==> config.mk <==
export PLATFORM = asap7
export DESIGN_NAME = uart_tx_serializer_flat
export DESIGN_NICKNAME = d
export VERILOG_FILES = /design/src/rtl/uart_tx_serializer_if.sv /design/src/rtl/uart_tx_serializer.sv /design/src/flat_wrapper.sv
export SDC_FILE = /design/constraint.sdc
export NUM_CORES = 1
export LEC_CHECK = 0
export BUFFER_PORTS_ARGS = -buffer_cell BUFx3_ASAP7_75t_R
export CORE_MARGIN = 3
export CORE_UTILIZATION = 55
export CORNER = TC
export CTS_BUF_LIST = BUFx8_ASAP7_75t_R BUFx16f_ASAP7_75t_R
export DETAILED_ROUTE_END_ITERATION = 8
export PLACE_DENSITY = 0.77
export SLEW_MARGIN = 20
export SYNTH_ARGS = -nofsm -noshare
export SYNTH_HDL_FRONTEND = slang
export SYNTH_SLANG_ARGS = --single-unit
==> constraint.sdc <==
# times in ps, capacitances in fF
create_clock -name avl_clk_i -period 670 [get_ports avl_clk_i]
set_clock_uncertainty 5 [all_clocks]
set_input_delay 67 -clock avl_clk_i [delete_from_list [all_inputs] [get_ports avl_clk_i]]
set_output_delay 67 -clock avl_clk_i [all_outputs]
set_load 5 [all_outputs]
==> src/rtl/uart_tx_serializer_if.sv <==
// Word handshake between the TX FIFO (master) and the UART serializer (slave).
// Signals: data_i word, valid_i word present, ready_o serializer can accept.
interface uart_tx_serializer_if #(
    parameter int DATASIZE = 20
);
    logic [DATASIZE-1:0] data_i;
    logic                valid_i;
    logic                ready_o;

    modport master (output data_i, output valid_i, input ready_o);
    modport slave  (input data_i, input valid_i, output ready_o);
endinterface

==> src/rtl/uart_tx_serializer.sv <==
// UART transmit serializer: start bit, DATASIZE data bits LSB-first, stop bit.
// Ports: avl_clk_i, avl_reset_n_i (async low), bus (data/valid/ready slave),
//        clk_per_bit_i bit period (0 acts as 1), tx_o line, busy_o, done_o pulse.
module uart_tx_serializer #(
    parameter int DATASIZE = 20,
    parameter int DIVW     = 16
) (
    input  logic                 avl_clk_i,
    input  logic                 avl_reset_n_i,
    uart_tx_serializer_if.slave  bus,
    input  logic [DIVW-1:0]      clk_per_bit_i,
    output logic                 tx_o,
    output logic                 busy_o,
    output logic                 done_o
);
    localparam int IDXW = $clog2(DATASIZE + 1);

    typedef enum logic [1:0] {
        IDLE,
        START,
        DATA,
        STOP
    } state_e;

    state_e              state_q, state_d;
    logic [DIVW-1:0]     cnt_q, cnt_d;
    logic [DIVW-1:0]     per_q, per_d;
    logic [IDXW-1:0]     idx_q, idx_d;
    logic [DATASIZE-1:0] shift_q, shift_d;
    logic                tx_q, tx_d;
    logic                done_q, done_d;
    logic                bit_end;

    always_ff @(posedge avl_clk_i or negedge avl_reset_n_i) begin
        if (!avl_reset_n_i) begin
            state_q <= IDLE;
            cnt_q   <= '0;
            per_q   <= '0;
            idx_q   <= '0;
            shift_q <= '0;
            tx_q    <= 1'b1;
            done_q  <= 1'b0;
        end else begin
            state_q <= state_d;
            cnt_q   <= cnt_d;
            per_q   <= per_d;
            idx_q   <= idx_d;
            shift_q <= shift_d;
            tx_q    <= tx_d;
            done_q  <= done_d;
        end
    end

    // per_q is never 0 outside IDLE, so per_q-1 is the last count of a bit.
    assign bit_end = (cnt_q == per_q - DIVW'(1));

    always_comb begin
        state_d = state_q;
        cnt_d   = cnt_q;
        per_d   = per_q;
        idx_d   = idx_q;
        shift_d = shift_q;
        done_d  = 1'b0;
        unique case (state_q)
            IDLE: begin
                if (bus.valid_i) begin
                    shift_d = bus.data_i;
                    per_d   = (clk_per_bit_i == '0) ? DIVW'(1) : clk_per_bit_i;
                    cnt_d   = '0;
                    state_d = START;
                end
            end
            START: begin
                if (bit_end) begin
                    cnt_d   = '0;
                    idx_d   = '0;
                    state_d = DATA;
                end else begin
                    cnt_d = cnt_q + DIVW'(1);
                end
            end
            DATA: begin
                if (bit_end) begin
                    cnt_d   = '0;
                    shift_d = shift_q >> 1;
                    if (idx_q == IDXW'(DATASIZE - 1)) begin
                        idx_d   = '0;
                        state_d = STOP;
                    end else begin
                        idx_d = idx_q + IDXW'(1);
                    end
                end else begin
                    cnt_d = cnt_q + DIVW'(1);
                end
            end
            STOP: begin
                if (bit_end) begin
                    cnt_d   = '0;
                    done_d  = 1'b1;
                    state_d = IDLE;
                end else begin
                    cnt_d = cnt_q + DIVW'(1);
                end
            end
        endcase

        // Line level is decoded from the next state so tx_o comes off a flop.
        if (state_d == START) begin
            tx_d = 1'b0;
        end else if (state_d == DATA) begin
            tx_d = shift_d[0];
        end else begin
            tx_d = 1'b1;
        end
    end

    assign bus.ready_o = (state_q == IDLE);
    assign busy_o      = (state_q != IDLE);
    assign tx_o        = tx_q;
    assign done_o      = done_q;

    a_done_ready: assert property (@(posedge avl_clk_i)
        disable iff (!avl_reset_n_i) done_o |-> bus.ready_o);
    a_busy_ready: assert property (@(posedge avl_clk_i)
        disable iff (!avl_reset_n_i) busy_o == !bus.ready_o);
    a_tx_high: assert property (@(posedge avl_clk_i)
        disable iff (!avl_reset_n_i)
        (state_q == IDLE || state_q == STOP) |-> tx_o);
endmodule

==> src/flat_wrapper.sv <==
// flat-port wrapper written by rule: the top's interface ports become plain ports
module uart_tx_serializer_flat 
#(
    parameter int DATASIZE = 20,
    parameter int DIVW     = 16
)
  (avl_clk_i, avl_reset_n_i, clk_per_bit_i, tx_o, busy_o, done_o, bus_data_i, bus_valid_i, bus_ready_o);
  uart_tx_serializer_if #(.DATASIZE(DATASIZE)) bus_i ();
  input  logic avl_clk_i;
  input  logic avl_reset_n_i;
  input  logic [DIVW-1:0] clk_per_bit_i;
  output logic tx_o;
  output logic busy_o;
  output logic done_o;
  input wire logic [$bits(bus_i.data_i)-1:0] bus_data_i;
  input wire logic [$bits(bus_i.valid_i)-1:0] bus_valid_i;
  output wire logic [$bits(bus_i.ready_o)-1:0] bus_ready_o;
  assign bus_i.data_i = bus_data_i;
  assign bus_i.valid_i = bus_valid_i;
  assign bus_ready_o = bus_i.ready_o;
  uart_tx_serializer #(.DATASIZE(DATASIZE), .DIVW(DIVW)) u_core (.avl_clk_i(avl_clk_i), .avl_reset_n_i(avl_reset_n_i), .bus(bus_i), .clk_per_bit_i(clk_per_bit_i), .tx_o(tx_o), .busy_o(busy_o), .done_o(done_o));
endmodule
Word-level counts from Yosys, hierarchy flattened:

Index checks and enable logic that the tools add are counted.

* multiplexer cells: 21
* add/sub/neg operators: 3
* equal/unequal tests: 10
* reductions and logical operators: 9

Operators with widths (count)
* $mux W16: 3
* $mux W20: 2
* $pmux W20 S2: 1
* $pmux W16 S2: 1
* $add A16 B1 Y16 const B: 1
* $eq A16 B16 Y1: 1
* $logic_not A16 Y1: 1
* $sub A16 B1 Y16 const B: 1
* $mux W5: 3
* $mux W2: 5
* $pmux W5 S2: 1
* $pmux W2 S4: 1
* $eq A2 B2 Y1 const B: 3
* $reduce_and A3 Y1: 2
* $reduce_bool A2 Y1: 3
* $add A5 B1 Y5 const B: 1
* $eq A5 B5 Y1 const B: 1
* $eq A2 B1 Y1 const B: 2
* $mux W1: 4
* $ne A2 B1 Y1 const B: 2
* $reduce_or A3 Y1: 1
* $logic_not A2 Y1: 1
* $ne A2 B2 Y1 const B: 1
* $reduce_and A2 Y1: 1

* bits of input ports: 39
* word-level logic and storage cells: 51
* register bits: 61
* output and inout port bits: 4

Longest topological paths before layout:

* depth in word-level cells: 7
* mapped depth: 11
* depth with buffers taken out: 8

Worst setup path before layout:

OpenSTA, ideal clock, no wires.

* kind: register -> register
* start point: register u_core.per_q[1]
* end point: register u_core.idx_q[4]
* arrival time: 396.9 ps
* period minus slack after synthesis: 410.4 ps
* buffers on the path: 1
* setup slack: 259.6 ps
* cell stages (with the launch flop): 10
* required time: 656.5 ps
* library setup time: 8.5 ps
* cells stage by stage: DFFASRHQNx1 AND4x1 BUFx6f AND5x1 OR4x1 AND3x1 AND4x2 AND5x1 XNOR2x2 OA211x2

* longest elaborated chain between the ends: 4
* elaborated cells between the ends (all ways): 5
* those cells by class: add/sub: 1; eq/ne: 3; reduce/logical: 1

Ends and longest elaborated chain
* start, declared: RTL line uart_tx_serializer.sv:27 `logic [DIVW-1:0] per_q, per_d;`
* start signal, assigned: RTL line uart_tx_serializer.sv:46 `per_q <= per_d;`
* $sub A16 B1 Y16 (*): RTL line uart_tx_serializer.sv:55 `assign bit_end = (cnt_q == per_q - DIVW'(1));`
* $eq A16 B16 Y1 (*): RTL line uart_tx_serializer.sv:55
* $ne A2 B1 Y1 (no line)
* $reduce_and A3 Y1 (no line) (*)
* end signal, assigned: RTL line uart_tx_serializer.sv:47 `idx_q <= idx_d;`
* end, declared: RTL line uart_tx_serializer.sv:28 `logic [IDXW-1:0] idx_q, idx_d;`

Every way passes the cells marked *; elsewhere a longest branch is shown, timed or not.
A chain may end at the register's enable or synchronous reset.

Worst setup path after layout:

* start point: register u_core.per_q[0]
* end point: register u_core.cnt_q[3]

* longest elaborated chain between the ends: 4

Ends and longest elaborated chain
* $sub A16 B1 Y16: RTL line uart_tx_serializer.sv:55
* $eq A16 B16 Y1: RTL line uart_tx_serializer.sv:55
* $mux W16: RTL line uart_tx_serializer.sv:74, uart_tx_serializer.sv:83, uart_tx_serializer.sv:97
* $pmux W16 S2: RTL line uart_tx_serializer.sv:64 `unique case (state_q)`
* end signal, assigned: RTL line uart_tx_serializer.sv:45 `cnt_q <= cnt_d;`
* end, declared: RTL line uart_tx_serializer.sv:26 `logic [DIVW-1:0] cnt_q, cnt_d;`

No other way between the ends.

==> impl_metrics.py <==
metrics = {
    "yosys": {
        "ys.flop_type": "DFFASRHQNx1",
        "synth_top_area_share": 0.421,
        "synth_cells": 379,
        "synthAdderAreaFrac": 0,
        "ys_seq_area_frac": 0.421,
        "synth_cell_type_count": 37,
        "ys_async_sr_fraction": 1.00,
        "syn_area_sq_um": 54.9,
        "synth_xor_area_frac": 0.0850,
        "synth-simple-area-share": 0.191,
        "synth_area_leaders": "DFFASRHQNx1 42%, AO21x1 5.9%, XNOR2x2 4.7%",
        "avgSynthCellArea_sq_um": 0.145,
        "synth_compound_area_frac": 0.231,
        "synth_comb_area_leader": "compound AO/OA/AOI/OAI gates",
        "ys_ff_latch": 61,
        "yosys.area.top_type": "DFFASRHQNx1",
        "ys.warnings.count": 1,
    },
    "critical_path": {
        "crit_type": "flop to flop",
        "cp.required_ps": 712,
        "end_kind": "flop",
        "worstPathArrival_ps": 511,
        "crit_path_max_fanout": 13,
        "cp-start-kind": "flop",
    },
    "route": {
        "wl_per_cell_microns": 1.94,
        "via_count": 3795,
        "drc": 0,
        "ant_nets": 0,
        "drt_pass1_iterations": 4,
        "drt_iter0_drc": 104,
        "detail_route.vias_per_cell": 6.91,
        "routed_wl_mm": 1.07,
    },
    "clock_tree": {
        "htree_levels": 3,
        "cts_buffers": 9,
        "cts-root-buf": "BUFx8",
        "postCtsHoldBufs": 0,
        "cts.clk_slew.worst_paths_ps": 15,
        "clk_latency_ps": 53,
        "cts_resized": 0,
        "clock_sinks": 61,
        "clock_path_buffers": 2,
        "cts_tree": "built",
        "postCtsSetupBuffers": 0,
    },
    "floorplanning": {
        "coreArea_sq_um": 96.6,
        "rows": 36,
        "die-area_sq_um": 256,
        "die_y_microns": 16.0,
        "initial_core_util": 0.568,
        "fp.dieW_microns": 16.0,
        "ios": 43,
    },
    "timing": {
        "setup_viol_count_final": 0,
        "fmax_mhz": 2130,
        "finalCriticalPeriod_ps": 469,
        "hold_viol_final": 0,
        "hold-worst-slack_ps": 28.4,
        "relSlewSlack": 0.402,
        "fin_setup_tns_ps": 0,
        "rsz0062_at_grt": "false",
        "fin_crit_sh": 0.700,
        "maxSlewViolCount": 0,
        "tightest_slew_ps": 191,
    },
    "outcome": {
        "status": "complete, no violations",
    },
    "pwr": {
        "powerDensity_mw_per_mm2": 4850,
        "power.total_mw": 0.309,
        "irDropWorstVdd_mv": 1.54,
        "p_leak_nw": 45.5,
    },
    "placement": {
        "dp_hpwl_microns": 814,
        "io_buffers": 42,
        "place.gp.congestion": 0.540,
    },
    "finish": {
        "fin_nets": 511,
        "final_cell_mix": "61 x DFFASRHQNx1, 61 x TIEHIx1, 44 x INVx1",
        "synthToLayoutAreaGrowth_pct": 15.9,
        "drive_above_1_share": 0.291,
        "n_antenna_cell": 0,
    },
    "global_routing": {
        "grt_use_m3": 0.0869,
        "grt_max_degree": 62,
        "grt_first_pass_wirelength_mm": 1.71,
        "grt_overflow_total": 0,
        "grt_pass1_vias": 3445,
        "m2_usage": 0.111,
        "grt_use_m4": 0.0258,
        "grt_usage": 0.0504,
        "grt-busiest-layer": "M2",
    },
    "hold_path": {
        "hold_class": "input port to flop",
    },
    "job": {
        "drv_cap": 0,
    },
}
-- cell usage after synthesis (2+ instances only) --
cell and n:
AND2x2 11, AND3x1 17, AND3x4 2, AND4x1 8
AND5x1 7, AO21x1 37, AO21x2 9, AO22x1 19
AO32x1 3, AOI211x1 3, AOI21x1 7, BUFx2 11
BUFx3 5, BUFx6f 4, DFFASRHQNx1 61, INVx1 44
NAND2x1 9, NAND3x1 2, NOR2x1 18, OA211x2 2
OA21x2 17, OAI21x1 16, OR2x2 7, OR3x1 9
OR4x1 9, OR5x1 5, XNOR2x2 16, XOR2x2 12
-- routing by layer --
metal / vias to the layer above / part of all wire / routed length [microns]
M1: 1453 / - / -
M7: - / 0 / 0
M4: 45 / 0.12 / 124
M5: 0 / 0.066 / 70
M2: 2093 / 0.37 / 391
M3: 204 / 0.45 / 479
M6: 0 / 0 / 0
-- power breakdown --
part / internal (mW) / leakage (nW) / switching [mW]
clock: 0.0540 / 2.87 / 0.0432
sequential: 0.101 / 10.1 / 0.0206
combinational: 0.0537 / 32.5 / 0.0357
total: 0.209 / 45.5 / 0.0995
-- worst paths after layout --
path | from | to | cells past startpoint | slack [ps]
max in group asynchronous | avl_reset_n_i | u_core.tx_o$_DFF_PN1_ | 1 | 545
min in group asynchronous | avl_reset_n_i | u_core.shift_q[5]$_DFFE_PN0P_ | 1 | 33
max | u_core.per_q[0]$_DFFE_PN0P_ | u_core.cnt_q[3]$_DFFE_PN0P_ | 8 | 201
min | clk_per_bit_i[7] | u_core.per_q[7]$_DFFE_PN0P_ | 2 | 28
max reg2reg | u_core.per_q[0]$_DFFE_PN0P_ | u_core.cnt_q[3]$_DFFE_PN0P_ | 8 | 201
min reg2reg | u_core.shift_q[5]$_DFFE_PN0P_ | u_core.shift_q[5]$_DFFE_PN0P_ | 2 | 64
-- cell families (layout without fill, tap and decap cells) --
logic type | after synthesis | after routing
compound gates | 116 | 116
simple gates | 107 | 107
buf+inv | 65 | 103
flops | 61 | 61
xor+xnor | 29 | 29
other cells | 1 | 61
-- critical path, cell delays in order (launching register included) --
cell         delay (ps)
DFFASRHQNx1          83
AND4x1               87
AND2x2               37
XOR2x2               28
OR4x1                38
OR4x1                53
NAND2x1              70
OA33x2               52
INVx1                 8
-- metrics by stage --
step	util	cell area, sq um	instances	worst slack [ps]
after detailed placement	0.636	61.4	533	202
after floorplan	-	57.5	439	260
final	0.659	63.6	549	201
after CTS	0.659	63.6	549	201
after global routing	0.659	63.6	549	185
after global placement	0.636	61.4	533	212
-- area by class of cell --
cell class | instances | area [sq um]
fill | 514 | 32.9
multi-input combinational | 252 | 27.9
sequential | 61 | 23.1
timing repair buffer | 43 | 3.76
tie | 61 | 2.67
tap | 72 | 2.10
inverter | 44 | 1.92
clock buffer | 10 | 1.75
clock inverter | 6 | 0.452
-- sequential cells by signal, summed over array words and instances (netlist names) --
| signal | count |
|---|---|
| u_core.cnt_q | 16 |
| u_core.done_o | 1 |
| u_core.idx_q | 5 |
| u_core.per_q | 16 |
| u_core.shift_q | 20 |
| u_core.state_q | 2 |
| u_core.tx_o | 1 |
(Power assumes the default switching activity.)
